--- src/rtl/seq_mem_engine.sv ---
// Sequential RAM sweep engine: reads or writes len+1 consecutive words
// starting at base, with address wrap and a one-cycle done pulse.
module seq_mem_engine #(
  parameter int AW = 4,
  parameter int DW = 8
) (
  input  logic          clk,
  input  logic          reset,
  input  logic          start,
  input  logic          status,
  input  logic [AW-1:0] base,
  input  logic [AW-1:0] len,
  input  logic          wr_valid,
  input  logic [DW-1:0] wdata,
  output logic          wr_ready,
  output logic [AW-1:0] addr,
  output logic          rd_valid,
  output logic [DW-1:0] rd_data,
  output logic          busy,
  output logic          done
);

  typedef enum logic [1:0] {
    IDLE,
    RUN,
    DRAIN,
    DONE
  } state_t;

  state_t        r_state;
  state_t        w_next;
  logic          r_mode;
  logic [AW-1:0] r_base;
  logic [AW-1:0] r_len;
  logic [AW:0]   r_i;
  logic          r_rd_valid;
  logic [DW-1:0] r_rd_data;
  logic [DW-1:0] r_mem [2**AW];
  logic          w_last;
  logic          w_we;
  logic          w_re;

  assign addr     = r_base + r_i[AW-1:0];
  assign w_last   = (r_i == {1'b0, r_len});
  assign rd_valid = r_rd_valid;
  assign rd_data  = r_rd_data;

  always_ff @(posedge clk or negedge reset) begin
    if (!reset) r_state <= IDLE;
    else        r_state <= w_next;
  end

  always_comb begin
    w_next   = r_state;
    w_we     = 1'b0;
    w_re     = 1'b0;
    wr_ready = 1'b0;
    busy     = 1'b1;
    done     = 1'b0;
    unique case (r_state)
      IDLE: begin
        busy = 1'b0;
        if (start) w_next = RUN;
      end
      RUN: begin
        if (r_mode) begin
          wr_ready = 1'b1;
          w_we     = wr_valid;
          if (wr_valid && w_last) w_next = DONE;
        end else begin
          w_re = 1'b1;
          if (w_last) w_next = DRAIN;
        end
      end
      DRAIN: w_next = DONE;
      DONE: begin
        done   = 1'b1;
        w_next = IDLE;
      end
      default: w_next = IDLE;
    endcase
  end

  // Offset counter is one bit wider than the address so full depth terminates cleanly
  always_ff @(posedge clk or negedge reset) begin
    if (!reset) begin
      r_mode     <= 1'b0;
      r_base     <= '0;
      r_len      <= '0;
      r_i        <= '0;
      r_rd_valid <= 1'b0;
      r_rd_data  <= '0;
    end else begin
      r_rd_valid <= w_re;
      if (w_re) r_rd_data <= r_mem[addr];
      if (r_state == IDLE && start) begin
        r_mode <= status;
        r_base <= base;
        r_len  <= len;
        r_i    <= '0;
      end else if (w_we || w_re) begin
        r_i <= r_i + 1'b1;
      end
    end
  end

  // Storage is deliberately not reset so contents survive an abort
  always_ff @(posedge clk) begin
    if (w_we) r_mem[addr] <= wdata;
  end

endmodule
--- config.mk ---
export PLATFORM = ihp-sg13g2
export DESIGN_NAME = seq_mem_engine
export DESIGN_NICKNAME = d
export VERILOG_FILES = /design/src/rtl/seq_mem_engine.sv
export SDC_FILE = /design/constraint.sdc
export NUM_CORES = 1
export LEC_CHECK = 0
export ABC_AREA = 1
export BUFFER_PORTS_ARGS = -buffer_cell sg13g2_buf_2
export CORE_AREA = 35 35 195 198
export DETAILED_ROUTE_END_ITERATION = 6
export DIE_AREA = 0 0 230 233
export PLACE_DENSITY = 0.75
export SLEW_MARGIN = 20
export SYNTH_ARGS = -nofsm -noshare
export SYNTH_HDL_FRONTEND = slang
export SYNTH_SLANG_ARGS = --single-unit
--- constraint.sdc ---
create_clock -name clk -period 1.3 [get_ports clk]
set_input_delay 0.195 -clock clk [delete_from_list [all_inputs] [get_ports clk]]
set_output_delay 0.195 -clock clk [all_outputs]
set_load 0.005 [all_outputs]
--- ihp-sg13g2_excerpts/config.mk ---
# Some lines of ihp-sg13g2/config.mk
# The design's config.mk overrides what is set with ?=.
export DONT_USE_CELLS += \
sg13g2_lgcp_1 \
sg13g2_sighold \
sg13g2_slgcp_1 \
sg13g2_dfrbp_2
export CORE_MARGIN ?= 17.5
export PLACE_DENSITY ?= 0.65
export MIN_ROUTING_LAYER    ?= Metal2
export MAX_ROUTING_LAYER    ?= Metal5
--- ihp-sg13g2_excerpts/tech.lef ---
# Some lines of ihp-sg13g2/lef/sg13g2_tech.lef
LAYER Metal1
  TYPE ROUTING ;
  DIRECTION HORIZONTAL ;
  PITCH 0.42 ;
  WIDTH 0.16 ;
END Metal1
LAYER Metal2
  TYPE ROUTING ;
  DIRECTION VERTICAL ;
  PITCH 0.48 ;
  WIDTH 0.20 ;
END Metal2
LAYER Metal3
  TYPE ROUTING ;
  DIRECTION HORIZONTAL ;
  PITCH 0.42 ;
  WIDTH 0.20 ;
END Metal3
LAYER Metal4
  TYPE ROUTING ;
  DIRECTION VERTICAL ;
  PITCH 0.48 ;
  WIDTH 0.20 ;
END Metal4
LAYER Metal5
  TYPE ROUTING ;
  DIRECTION HORIZONTAL ;
  PITCH 0.42 ;
  WIDTH 0.20 ;
END Metal5
# Some lines of ihp-sg13g2/lef/sg13g2_stdcell.lef
SITE CoreSite
  CLASS CORE ;
  SIZE 0.48 BY 3.78 ;
END CoreSite
--- ihp-sg13g2_excerpts/setRC.tcl ---
# Some lines of ihp-sg13g2/setRC.tcl
# kohm/um and pF/um, for estimates until the routed wires are extracted.
set_layer_rc -layer Metal2 -resistance 2.53519E-03 -capacitance 1.69121E-04
set_layer_rc -layer Metal3 -resistance 1.54329E-03 -capacitance 1.82832E-04
set_layer_rc -layer Metal4 -resistance 6.31424E-04 -capacitance 1.66454E-04
set_layer_rc -layer Metal5 -resistance 6.84051E-04 -capacitance 8.57431E-05
set_wire_rc -signal -resistance 2.07259E-03 -capacitance 1.73072E-04
set_wire_rc -clock -resistance 2.48603E-03 -capacitance 1.44812E-04
--- ihp-sg13g2_excerpts/cells.lib ---
/* Excerpt of the cell library that the flow read, with its values unchanged. Cells: for some kinds
   of gate, the type with the most total area after synthesis (run 1). It also covers part of the
   worst setup path after synthesis (run 1). Some of that path's arcs have their delay table, with
   only the index points near the path's slews and loads. The other tables are samples, cut to their
   first index points. Everything else is left out. */
/* ihp-sg13g2/lib/sg13g2_stdcell_typ_1p20V_25C.lib */
library (sg13g2_stdcell_typ_1p20V_25C) {
  delay_model : table_lookup;
  capacitive_load_unit (1,pf);
  leakage_power_unit : "1pW";
  time_unit : "1ns";
  voltage_unit : "1V";
  nom_temperature : 25;
  nom_voltage : 1.2;
  operating_conditions (sg13g2_stdcell_typ_1p20V_25C) {
    process : 1;
    temperature : 25;
    voltage : 1.2;
  }
  lu_table_template (TIMING_DELAY_7x7ds1) {
    variable_1 : input_net_transition;
    variable_2 : total_output_net_capacitance;
  }
  power_lut_template (passive_POWER_7x1ds1) {
    variable_1 : input_transition_time;
  }
  cell (sg13g2_buf_8) {
    area : 23.5872;
    pin (X) {
      direction : "output";
      function : "A";
      max_capacitance : 2.4;
      timing () {
        related_pin : "A";
        timing_sense : positive_unate;
        timing_type : combinational;
        cell_fall (TIMING_DELAY_7x7ds1) {
          index_1 ("0.0186, 0.0966, 0.174");
          index_2 ("0.001, 0.1872, 0.312");
          values ( \
            "0.0630408, 0.128584, 0.164302", \
            "0.100198, 0.166951, 0.202729", \
            "0.124937, 0.193854, 0.229647" \
          );
        }
      }
    }
    pin (A) {
      direction : "input";
      capacitance : 0.00856578;
    }
  }
  cell (sg13g2_dfrbpq_1) {
    area : 48.9888;
    cell_leakage_power : 510.516;
    pin (Q) {
      direction : "output";
      function : "IQ";
      max_capacitance : 0.3;
      timing () {
        related_pin : "CLK";
        timing_sense : non_unate;
        timing_type : rising_edge;
        cell_rise (TIMING_DELAY_7x7ds1) {
          index_1 ("0.0186, 0.0966");
          index_2 ("0.001, 0.0234");
          values ( \
            "0.156312, 0.221556", \
            "0.193883, 0.259702" \
          );
        }
      }
    }
    pin (CLK) {
      direction : "input";
      capacitance : 0.00276968;
      internal_power () {
        rise_power (passive_POWER_7x1ds1) {
          index_1 ("0.0186, 0.0966, 0.174");
          values ( \
            "0.0110468, 0.0106605, 0.0106869" \
          );
        }
      }
    }
    pin (D) {
      direction : "input";
      capacitance : 0.00141962;
    }
    pin (RESET_B) {
      direction : "input";
      capacitance : 0.00508666;
    }
    ff (IQ,IQN) {
      clear : "RESET_B'";
      clocked_on : "CLK";
      next_state : "D";
    }
  }
  cell (sg13g2_inv_2) {
    area : 7.2576;
    pin (Y) {
      direction : "output";
      function : "!(A)";
      max_capacitance : 0.6;
      timing () {
        related_pin : "A";
        timing_sense : negative_unate;
        timing_type : combinational;
        cell_rise (TIMING_DELAY_7x7ds1) {
          index_1 ("0.0186, 0.0966");
          index_2 ("0.001, 0.0468");
          values ( \
            "0.0178818, 0.0843021", \
            "0.0336635, 0.126716" \
          );
        }
      }
    }
    pin (A) {
      direction : "input";
      capacitance : 0.00567488;
    }
  }
  cell (sg13g2_nand2_1) {
    area : 7.2576;
    cell_leakage_power : 81.2456;
    pin (Y) {
      direction : "output";
      function : "!(A*B)";
      max_capacitance : 0.3;
    }
    pin (A) {
      direction : "input";
      capacitance : 0.00288593;
    }
    pin (B) {
      direction : "input";
      capacitance : 0.00297812;
    }
  }
  cell (sg13g2_nand3_1) {
    area : 9.072;
    pin (Y) {
      direction : "output";
      function : "!(A*B*C)";
      max_capacitance : 0.3;
      timing () {
        related_pin : "C";
        timing_sense : negative_unate;
        timing_type : combinational;
        cell_fall (TIMING_DELAY_7x7ds1) {
          index_1 ("0.0186, 0.0966");
          index_2 ("0.001, 0.0234");
          values ( \
            "0.0571511, 0.192513", \
            "0.0828929, 0.223763" \
          );
        }
      }
    }
    pin (A) {
      direction : "input";
      capacitance : 0.00287977;
    }
    pin (B) {
      direction : "input";
      capacitance : 0.00300949;
    }
    pin (C) {
      direction : "input";
      capacitance : 0.00297917;
    }
  }
  cell (sg13g2_o21ai_1) {
    area : 9.072;
    cell_leakage_power : 126.64;
    pin (Y) {
      direction : "output";
      function : "!((A1+A2)*B1)";
      max_capacitance : 0.3;
      timing () {
        related_pin : "A2";
        timing_sense : negative_unate;
        timing_type : combinational;
        cell_rise (TIMING_DELAY_7x7ds1) {
          index_1 ("0.0186, 0.0966, 0.174");
          index_2 ("0.001, 0.0234");
          values ( \
            "0.0584838, 0.216364", \
            "0.0878974, 0.251992", \
            "0.108542, 0.286795" \
          );
        }
      }
    }
    pin (A1) {
      direction : "input";
      capacitance : 0.00337155;
    }
    pin (A2) {
      direction : "input";
      capacitance : 0.0033406;
    }
    pin (B1) {
      direction : "input";
      capacitance : 0.00320963;
    }
  }
  cell (sg13g2_xnor2_1) {
    area : 14.5152;
    pin (Y) {
      direction : "output";
      function : "!(A^B)";
      max_capacitance : 0.3;
      timing () {
        related_pin : "B";
        timing_sense : non_unate;
        timing_type : combinational;
        cell_fall (TIMING_DELAY_7x7ds1) {
          index_1 ("0.0966, 0.174");
          index_2 ("0.001, 0.0234");
          values ( \
            "0.0675306, 0.173567", \
            "0.0833229, 0.204682" \
          );
        }
      }
    }
    pin (A) {
      direction : "input";
      capacitance : 0.00562179;
    }
    pin (B) {
      direction : "input";
      capacitance : 0.00508831;
    }
  }
}
; ---- Word-level counts from Yosys, hierarchy flattened
; Memories as Yosys holds them, arrays and structs flattened. A register that Yosys moved wholly into a read port is not among the register bits.
; Index checks and enable logic that the tools add are counted.
; Widths: inputs -> output; s select.
[word_totals]
ramBits = 128
inputBits = 21
output_inout_bits = 16
latchBits = 0
regBits = 17
word_cells = 40
rom_bits = 0
memories = 1
[op_classes]
mul = 0
addsub = 2
reduce_logical = 7
div = 0
order_cmp = 0
bitwise_logic = 0
n_eq_ne = 7
n_shift = 0
mux = 17
[mem_list]
columns = name, words, word_bits, read_ports, rd_clocked_by_memory_dff, wr, line_no
row1 = r_mem, 16, 8, 1, 1, 1, 38  ; logic [DW-1:0] r_mem [2**AW];
[ops]
columns = op, count
row1 = $mux 1, 10
row2 = $mux 5, 2
row3 = $mux 2, 4
row4 = $pmux 2 s4, 1
row5 = $ne 3x3->1 const B, 2
row6 = $add 5x1->5 const B, 1
row7 = $eq 5x4->1, 1
row8 = $add 4x4->4, 1
row9 = $eq 2x2->1 const B, 2
row10 = $reduce_and 3->1, 1
row11 = $eq 2x1->1 const B, 1
row12 = $logic_and 1x1->1, 2
row13 = $logic_not 2->1, 1
row14 = $ne 2x2->1 const B, 1
row15 = $reduce_bool 2->1, 1
row16 = $logic_not 1->1, 1
row17 = $logic_or 1x1->1, 1

; ---- Longest topological paths before layout
; Gate-level depths: netlist (run 1).
[logic_depth]
depth_word = 5
mapped_depth = 14
ltp_nobuf = 13

; ---- Worst setup path after synthesis (run 1)
; OpenSTA, ideal clock, no wires.
[synth_timing]
kind = flip-flop to flip-flop
start = register r_i[0]
end = memory r_mem[14][0]
path_stages_with_launch = 11
path_buffers = 2
t_arrival_ns = 1.154
t_required_ns = 1.172
setup_ns = 0.128
period_less_slack_ns = 1.282
slack_ns = 0.018
cell_sequence = dfrbpq_1 > nand2_2 > o21ai_1 > xnor2_1 > inv_1 > nand3_1 > buf_8 > inv_2 > nand2_2 > buf_4 > o21ai_1
[synth_between]
elab_chain_cells = 1
[synth_rtl]
columns = item, line_no
row1 = from (decl), 35  ; logic [AW:0] r_i;
row2 = from (signal assigned), 102  ; r_i <= r_i + 1'b1;
row3 = $add 4x4->4, 43  ; assign addr = r_base + r_i[AW-1:0];
row4 = net addr[2], 16  ; output logic [AW-1:0] addr,
row5 = to (decl), 38
; The timed path passes the listed nets, and every way through them passes these cells.

; ---- Worst setup path in the final report (run 1)
[layout_timing]
start = register r_i[1]
end = register r_rd_data[1] (netlist: rd_data[1]) (read register of r_mem)
[layout_between]
elab_chain_cells = 1
[layout_rtl]
columns = item, line_no
row1 = $add 4x4->4, 43
row2 = to (decl), 37  ; logic [DW-1:0] r_rd_data;
; Every way passes these cells.
; A chain may end at the register's enable or synchronous reset.

; ---- Use of the excerpt's cells after synthesis (run 1)
[synth_cells_by_type]
columns = cell_type, count, total_area_um2
row1 = dfrbpq_1, 153, 7495.3
row2 = nand2_1, 222, 1611.2
row3 = o21ai_1, 134, 1215.6
row4 = nand3_1, 37, 335.7
row5 = buf_8, 8, 188.7
row6 = xnor2_1, 6, 87.1
row7 = inv_2, 5, 36.3
row8 = types not in the excerpt (19), 339, 2892.2
row9 = total, 904, 13862.0

; ---- Worst setup path after synthesis (run 1), arc by arc
; OpenSTA, ideal clock, no wires.
[synth_launch]
kind = flip-flop to flip-flop
launch_clk_at_ns = 0.0000
[synth_arcs]
columns = cell_type, arc, edges, input_transition_ns, fanout, load_pF, arc_delay_ns, t_out_ns
row1 = dfrbpq_1, CLK -> Q, rise -> rise, 0.0000, 5, 0.0205, 0.2039, 0.2039
row2 = nand2_2, A -> Y, rise -> fall, 0.0918, 4, 0.0146, 0.0831, 0.2870
row3 = o21ai_1, A1 -> Y, fall -> rise, 0.0664, 2, 0.0080, 0.1343, 0.4213
row4 = xnor2_1, B -> Y, rise -> fall, 0.1175, 3, 0.0085, 0.1088, 0.5301
row5 = inv_1, A -> Y, fall -> rise, 0.0756, 3, 0.0112, 0.0716, 0.6018
row6 = nand3_1, C -> Y, rise -> fall, 0.0626, 1, 0.0084, 0.1176, 0.7193
row7 = buf_8, A -> X, fall -> fall, 0.0957, 9, 0.0290, 0.1098, 0.8291
row8 = inv_2, A -> Y, fall -> rise, 0.0289, 4, 0.0227, 0.0532, 0.8823
row9 = nand2_2, A -> Y, rise -> fall, 0.0543, 7, 0.0206, 0.0845, 0.9668
row10 = buf_4, A -> X, fall -> fall, 0.0895, 10, 0.0309, 0.1175, 1.0842
row11 = o21ai_1, A2 -> Y, fall -> rise, 0.0401, 1, 0.0014, 0.0695, 1.1538
[synth_path_end]
t_arrival_ns = 1.1538
t_required_ns = 1.1717
slack_ns = 0.0179

==> results.ini, run 1 <==
[run_status]
status=complete, but fails checks
violations=max-fanout violations, negative setup slack

[synthesis]
synthTopCellsByArea=dfrbpq_1 54%, nand2_1 12%, o21ai_1 8.8%, nor2_1 5.6%, nor2b_1 4.2%
synth.most_common_cell=nand2_1
syn_area_sq_um=13900
ys_seq_elements=153
synth_area_leader_cell=dfrbpq_1
ys_dominant_reg_cell=dfrbpq_1
synth.top_cell.area_share_pct=54.1
synth-seq-area-share_pct=54.1
synth_warnings=1
synth_cell_types=26
synth_cells=904
synth_common_cells=222 x nand2_1, 153 x dfrbpq_1, 134 x o21ai_1, 107 x nor2_1, 64 x nor2b_1
syn-mean-instance-area_sq_um=15.3

[global_route]
grt_pass1_wl_um=45500
grt_pass1_vias=6776
metal4_usage_pct=0.0877
grt_max_degree=17
antenna_found_initial=0
metal2_usage_pct=17.8
grt_usage_pct=7.34
top_usage_layer=Metal2
use_metal3_pct=12.0
gr-total-overflow=0

[layout]
stdcell_count=1252
fillers=1128
syn_to_final_growth_pct=33.1
num_antenna_cells=0
nets=1268
drive_gt1_share_pct=20.6
final_util_pct=72.7
fin_area_sq_um=18500

[timing]
drv_fanout=1
timing.final.ws_setup_ps=-228
hold_viol_final=0
slew_violations=0
period_needed_ps=1530
fmax_mhz=654
clock_skew_ps=4.42
worst_pin_slew_ps=251
rsz0062_at_grt=yes
period_share_pct=118
setup_viol=139
maxSlewHeadroom_pct=90.0
tns_ps=-20930
timing.hold.ws_ps=28.1

[power_and_ir_drop]
clkPwrFrac_pct=22.8
p_leak_nw=575
swShare_pct=30.1
p_comb_share_pct=36.6
p_seq_share_pct=40.6
switchingPower_mw=7.00
total_power_mw=23.3
internal_power_mw=16.3
powerDensity_nw_per_um2=1260
peakVddDrop_mv=20.3

[placed_design]
place_inst=1166
hpwlAfterDp_um=21600
place_area_sq_um=16100
routabilityCongestion=0.511
io_buffers=36
pre_cts_slack_ps=-222

[floorplanning]
die_x_um=230
tap_cells=0
die_area_sq_um=53600
die_y_um=233
ios=37
row_count=42
start_util_pct=54.6
core_sq_um=25400

[routing]
num_vias=6857
viasPerCell=5.48
drtAntennaViolNets=0
wl_per_cell_um=23.9
drtIter0Drc=361
detail_route.first_pass.iterations=4
drc=0
wl_um=29900

[worst_setup_path]
critPathLaunchType=flip-flop
critPathArrivalTime_ps=1780
crit_required_ps=1550
critPathCaptureType=flip-flop
cp_max_fo=8
criticalPathCategory=flip-flop to flip-flop

[flow_run]
max_cap_violations=0

[hold_path]
hold_path_class=primary input to asynchronous set/reset pin

[clock_tree]
clock_path_buffers=3
cts_sinks=153
cts_made_buffers=49
cts-root-buf=buf_8
h-tree-depth=5
cts_tree=done
clkTransAtPathRegs_ps=30
clock_latency_ps=370

==> cell type report <==
cell class                      instances  area (sq um)  share of cell area (%)
Multi-Input combinational cell        649          5580                    30.2
Clock buffer                           49          1500                    8.15
Sequential cell                       153          7500                    40.7
Timing Repair Buffer                  213          2590                    14.0
Inverter                               53           316                    1.71
Clock inverter                          7          38.1                   0.206
Tie cell                              128           929                    5.03
==> worst max-delay path, cell delays in order, from the launching register on <==
cell	delay (ps)
dfrbpq_2	200
buf_8	80
nor2_2	30
o21ai_1	160
nand2_2	90
buf_4	90
nand2_2	40
nand2_2	60
buf_1	80
nand3_1	60
buf_1	170
nor2_1	70
nor2_1	90
nand2_1	80
nand2_1	40
nand2_1	50
==> per-layer routing <==
metal	routed length (um)	up-vias
Metal1	-	3580
Metal2	15500	3089
Metal3	13200	184
Metal4	1210	4
Metal5	8	-
==> logic make-up (layout without fill, tap and decap cells) <==
logic type | Yosys count | in the layout | synth area share, %
buffers and inverters | 101 | 322 | 6.45
muxes | 7 | 7 | 0.916
DFF | 153 | 153 | 54.1
other | 1 | 128 | 0.0524
AOI/OAI and AO/OA | 146 | 146 | 9.55
and+or+nand+nor | 488 | 488 | 28.1
xor gates and xnor gates | 8 | 8 | 0.838
==> power groups by stage <==
stage / registers, mW / logic, mW / clock network (mW)
detailed placement: 9.44 / 7.24 / 0
CTS: 9.42 / 8.07 / 5.32
floorplan: 9.26 / 4.51 / 0
finish: 9.43 / 8.52 / 5.31
global route: 9.55 / 9.30 / 5.55
global placement: 9.40 / 7.12 / 0
==> layout by cell type (no fill, tap or decap) <==
cell,count
nor2b_2,1
o21ai_1,134
nor2_2,20
inv_1,53
nor2b_1,64
inv_8,1
inv_2,5
xor2_1,2
dfrbpq_1,149
dlygate4sd3_1,3
nand3_1,37
nand2_1,206
buf_16,18
tiehi,128
mux2_1,7
inv_4,1
nand4_1,1
nor3_2,1
nor2_1,92
nand3b_1,1
dfrbpq_2,4
xnor2_1,6
buf_1,71
buf_4,28
nand2_2,37
a21oi_1,12
buf_2,72
buf_8,70
nor3_1,27
and3_1,1
==> final timing paths <==
check | start | end | slack [ps] | cells past startpoint
setup / recovery | r_i[1]$_DFFE_PN0P_ | rd_data[1]$_DFFE_PN0P_ | -230 | 15
hold / removal | reset | r_len[1]$_DFFE_PN0P_ | 30 | 1
setup reg to reg | r_i[1]$_DFFE_PN0P_ | rd_data[1]$_DFFE_PN0P_ | -230 | 15
hold reg to reg | r_mem[9][4]$_DFFE_PP_ | r_mem[9][4]$_DFFE_PP_ | 280 | 2
max in group asynchronous | reset | r_state[1]$_DFFE_PN0P_ | 1020 | 2
min in group clk | base[3] | r_base[3]$_DFFE_PN0P_ | 30 | 2
==> state kept, by name, indices dropped and copies added (netlist names) <==
name / flops
r_len: 4
rd_valid: 1
r_mode: 1
r_base: 4
r_state: 2
rd_data: 8
r_mem: 128
r_i: 5
==> repair_timing <==
action,in CTS,in global routing
endpoints found under the setup margin,132,140
hold buffers,2,1
setup buffers,19,8
pin swaps,19,12
resized for setup,57,31
endpoints found under the hold margin,2,1
(Power assumes the default switching activity.)
==> inputs of run 2 (changes only) <==
==> constraint.sdc (replaced) <==
create_clock -name clk -period 1.3 [get_ports clk]
set_input_delay 0.13 -clock clk [delete_from_list [all_inputs] [get_ports clk]]
set_output_delay 0.13 -clock clk [all_outputs]
set_load 0.005 [all_outputs]
==> results.ini, run 2 (synthesized netlist as in run 1, its figures left out) <==
[clock_tree]
clock_path_buffers=3
cts_tree=done
cts-root-buf=buf_8
clock_latency_ps=370
cts_made_buffers=49
cts_sinks=153
h-tree-depth=5
clkTransAtPathRegs_ps=30

[global_route]
gr-total-overflow=0
metal4_usage_pct=0.183
grt_pass1_vias=6906
grt_usage_pct=7.41
use_metal3_pct=12.0
top_usage_layer=Metal2
antenna_found_initial=0
grt_max_degree=17
metal2_usage_pct=18.0
grt_pass1_wl_um=46000

[layout]
fillers=1061
final_cell_mix=199 x nand2_1, 150 x dfrbpq_1, 134 x o21ai_1
final_util_pct=74.2
largest_reg_flops=128
stdcell_count=1267
regMostFlops=r_mem
num_antenna_cells=0
layout_commonest_cell=nand2_1
syn_to_final_growth_pct=35.7
fin_area_sq_um=18800
nets=1283
drive_gt1_share_pct=22.6

[timing]
hold_viol_final=0
period_needed_ps=1470
slew_violations=0
drv_fanout=1
clock_skew_ps=5.26
rsz0062_at_grt=yes
worst_pin_slew_ps=283
timing.final.ws_setup_ps=-166
timing.hold.ws_ps=75.9
fmax_mhz=682
setup_viol=138
period_share_pct=113
maxSlewHeadroom_pct=88.7
tns_ps=-12840

[routing]
num_vias=6849
drtIter0Drc=366
wl_um=30200
wl_per_cell_um=23.8
dr_wl_metal4_um=1150
detail_route.first_pass.iterations=5
drc=0
viasPerCell=5.41
drtAntennaViolNets=0
wl_metal2_um=16000
wl_metal3_um=13000

[floorplanning]
ios=37
start_util_pct=54.6
die_area_sq_um=53600
row_count=42
die_x_um=230
die_y_um=233
core_sq_um=25400
tap_cells=0

[worst_setup_path]
ff2ff_path_depth=13
criticalPathCategory=flip-flop to flip-flop
critPathLaunchType=flip-flop
crit_required_ps=1530
critPathCaptureType=flip-flop
cp_max_fo=4
critPathArrivalTime_ps=1700

[run_status]
status=complete, but fails checks
violations=max-fanout violations, negative setup slack

[power_and_ir_drop]
switchingPower_mw=7.24
p_leak_nw=569
clkPwrFrac_pct=21.9
total_power_mw=24.0
powerDensity_nw_per_um2=1280
swShare_pct=30.1
p_seq_share_pct=39.3
p_comb_share_pct=38.8
internal_power_mw=16.8
peakVddDrop_mv=22.1

[placed_design]
hpwlAfterDp_um=21500
place_area_sq_um=16100
pre_cts_slack_ps=-256
io_buffers=36
place_inst=1166
routabilityCongestion=0.510

[hold_path]
hold_path_class=primary input to flip-flop
hold_depth=3

[flow_run]
max_cap_violations=0

==> run 2: changes by cell type in the layout (fill, tap and decap cells not counted), moves of 3 or more <==
cell / change
buf_1: +12
nor2_2: +22
buf_4: -9
dlygate4sd3_1: +8
nand2_1: -7
buf_8: +7
nor2b_1: -3
nor2_1: -22
buf_2: -3
nor2b_2: +3
nand2_2: +7
==> run 2: timing repair <==
action / 4_1_cts / 5_1_grt
gates resized for setup: 91 / 46
hold buffers: 11 / 0
setup endpoints to repair: 132 / 140
pin swaps: 45 / 19
gates cloned: 0 / 0
setup buffers: 23 / 16
hold endpoints to repair: 15 / 0
==> run 2: routing by layer <==
layer	share of wire (%)	up-vias
Metal1	-	3616
Metal2	53	3043
Metal3	43	186
Metal4	3.8	4
Metal5	0.096	-
==> run 2: path summary, 6_finish.rpt <==
path	to	startpoint	slack, ps
min in group asynchronous	r_len[3]$_DFFE_PN0P_	reset	370
worst max register to register	r_mem[14][3]$_DFFE_PP_	r_base[1]$_DFFE_PN0P_	-170
worst min-delay path	r_mem[15][5]$_DFFE_PP_	wdata[5]	80
worst max-delay path	r_mem[14][3]$_DFFE_PP_	r_base[1]$_DFFE_PN0P_	-170
max in group asynchronous	rd_data[7]$_DFFE_PN0P_	reset	650
worst min register to register	r_mem[13][6]$_DFFE_PP_	r_mem[13][6]$_DFFE_PP_	290
==> run 2: cell type report <==
type / instances / area, sq um / area share (%)
flip-flops and latches: 153 / 7500 / 39.9
clock inverters: 7 / 38.1 / 0.202
repair buffers: 228 / 2810 / 14.9
tie cells: 128 / 929 / 4.94
multi-input cells: 649 / 5710 / 30.3
inverters: 53 / 327 / 1.74
clock buffers: 49 / 1500 / 7.99
==> run 2: critical path: stages, from the launching register on <==
cell and delay [ps]:
dfrbpq_2 200, buf_8 80, nor2_2 30, o21ai_1 160, xnor2_1 140, buf_1 100
inv_2 40, nand3_1 80, buf_4 120, inv_8 40, nand2_2 90, buf_2 100
buf_8 80, o21ai_1 80
==> run 2: power by group through the flow <==
stage / Combinational, mW / Clock [mW] / Sequential, mW
5_1_grt: 10.1 / 5.54 / 9.57
3_5_place_dp: 7.28 / 0 / 9.45
2_1_floorplan: 4.51 / 0 / 9.26
4_1_cts: 8.52 / 5.30 / 9.42
6_report: 9.34 / 5.26 / 9.45
3_3_place_gp: 7.18 / 0 / 9.41
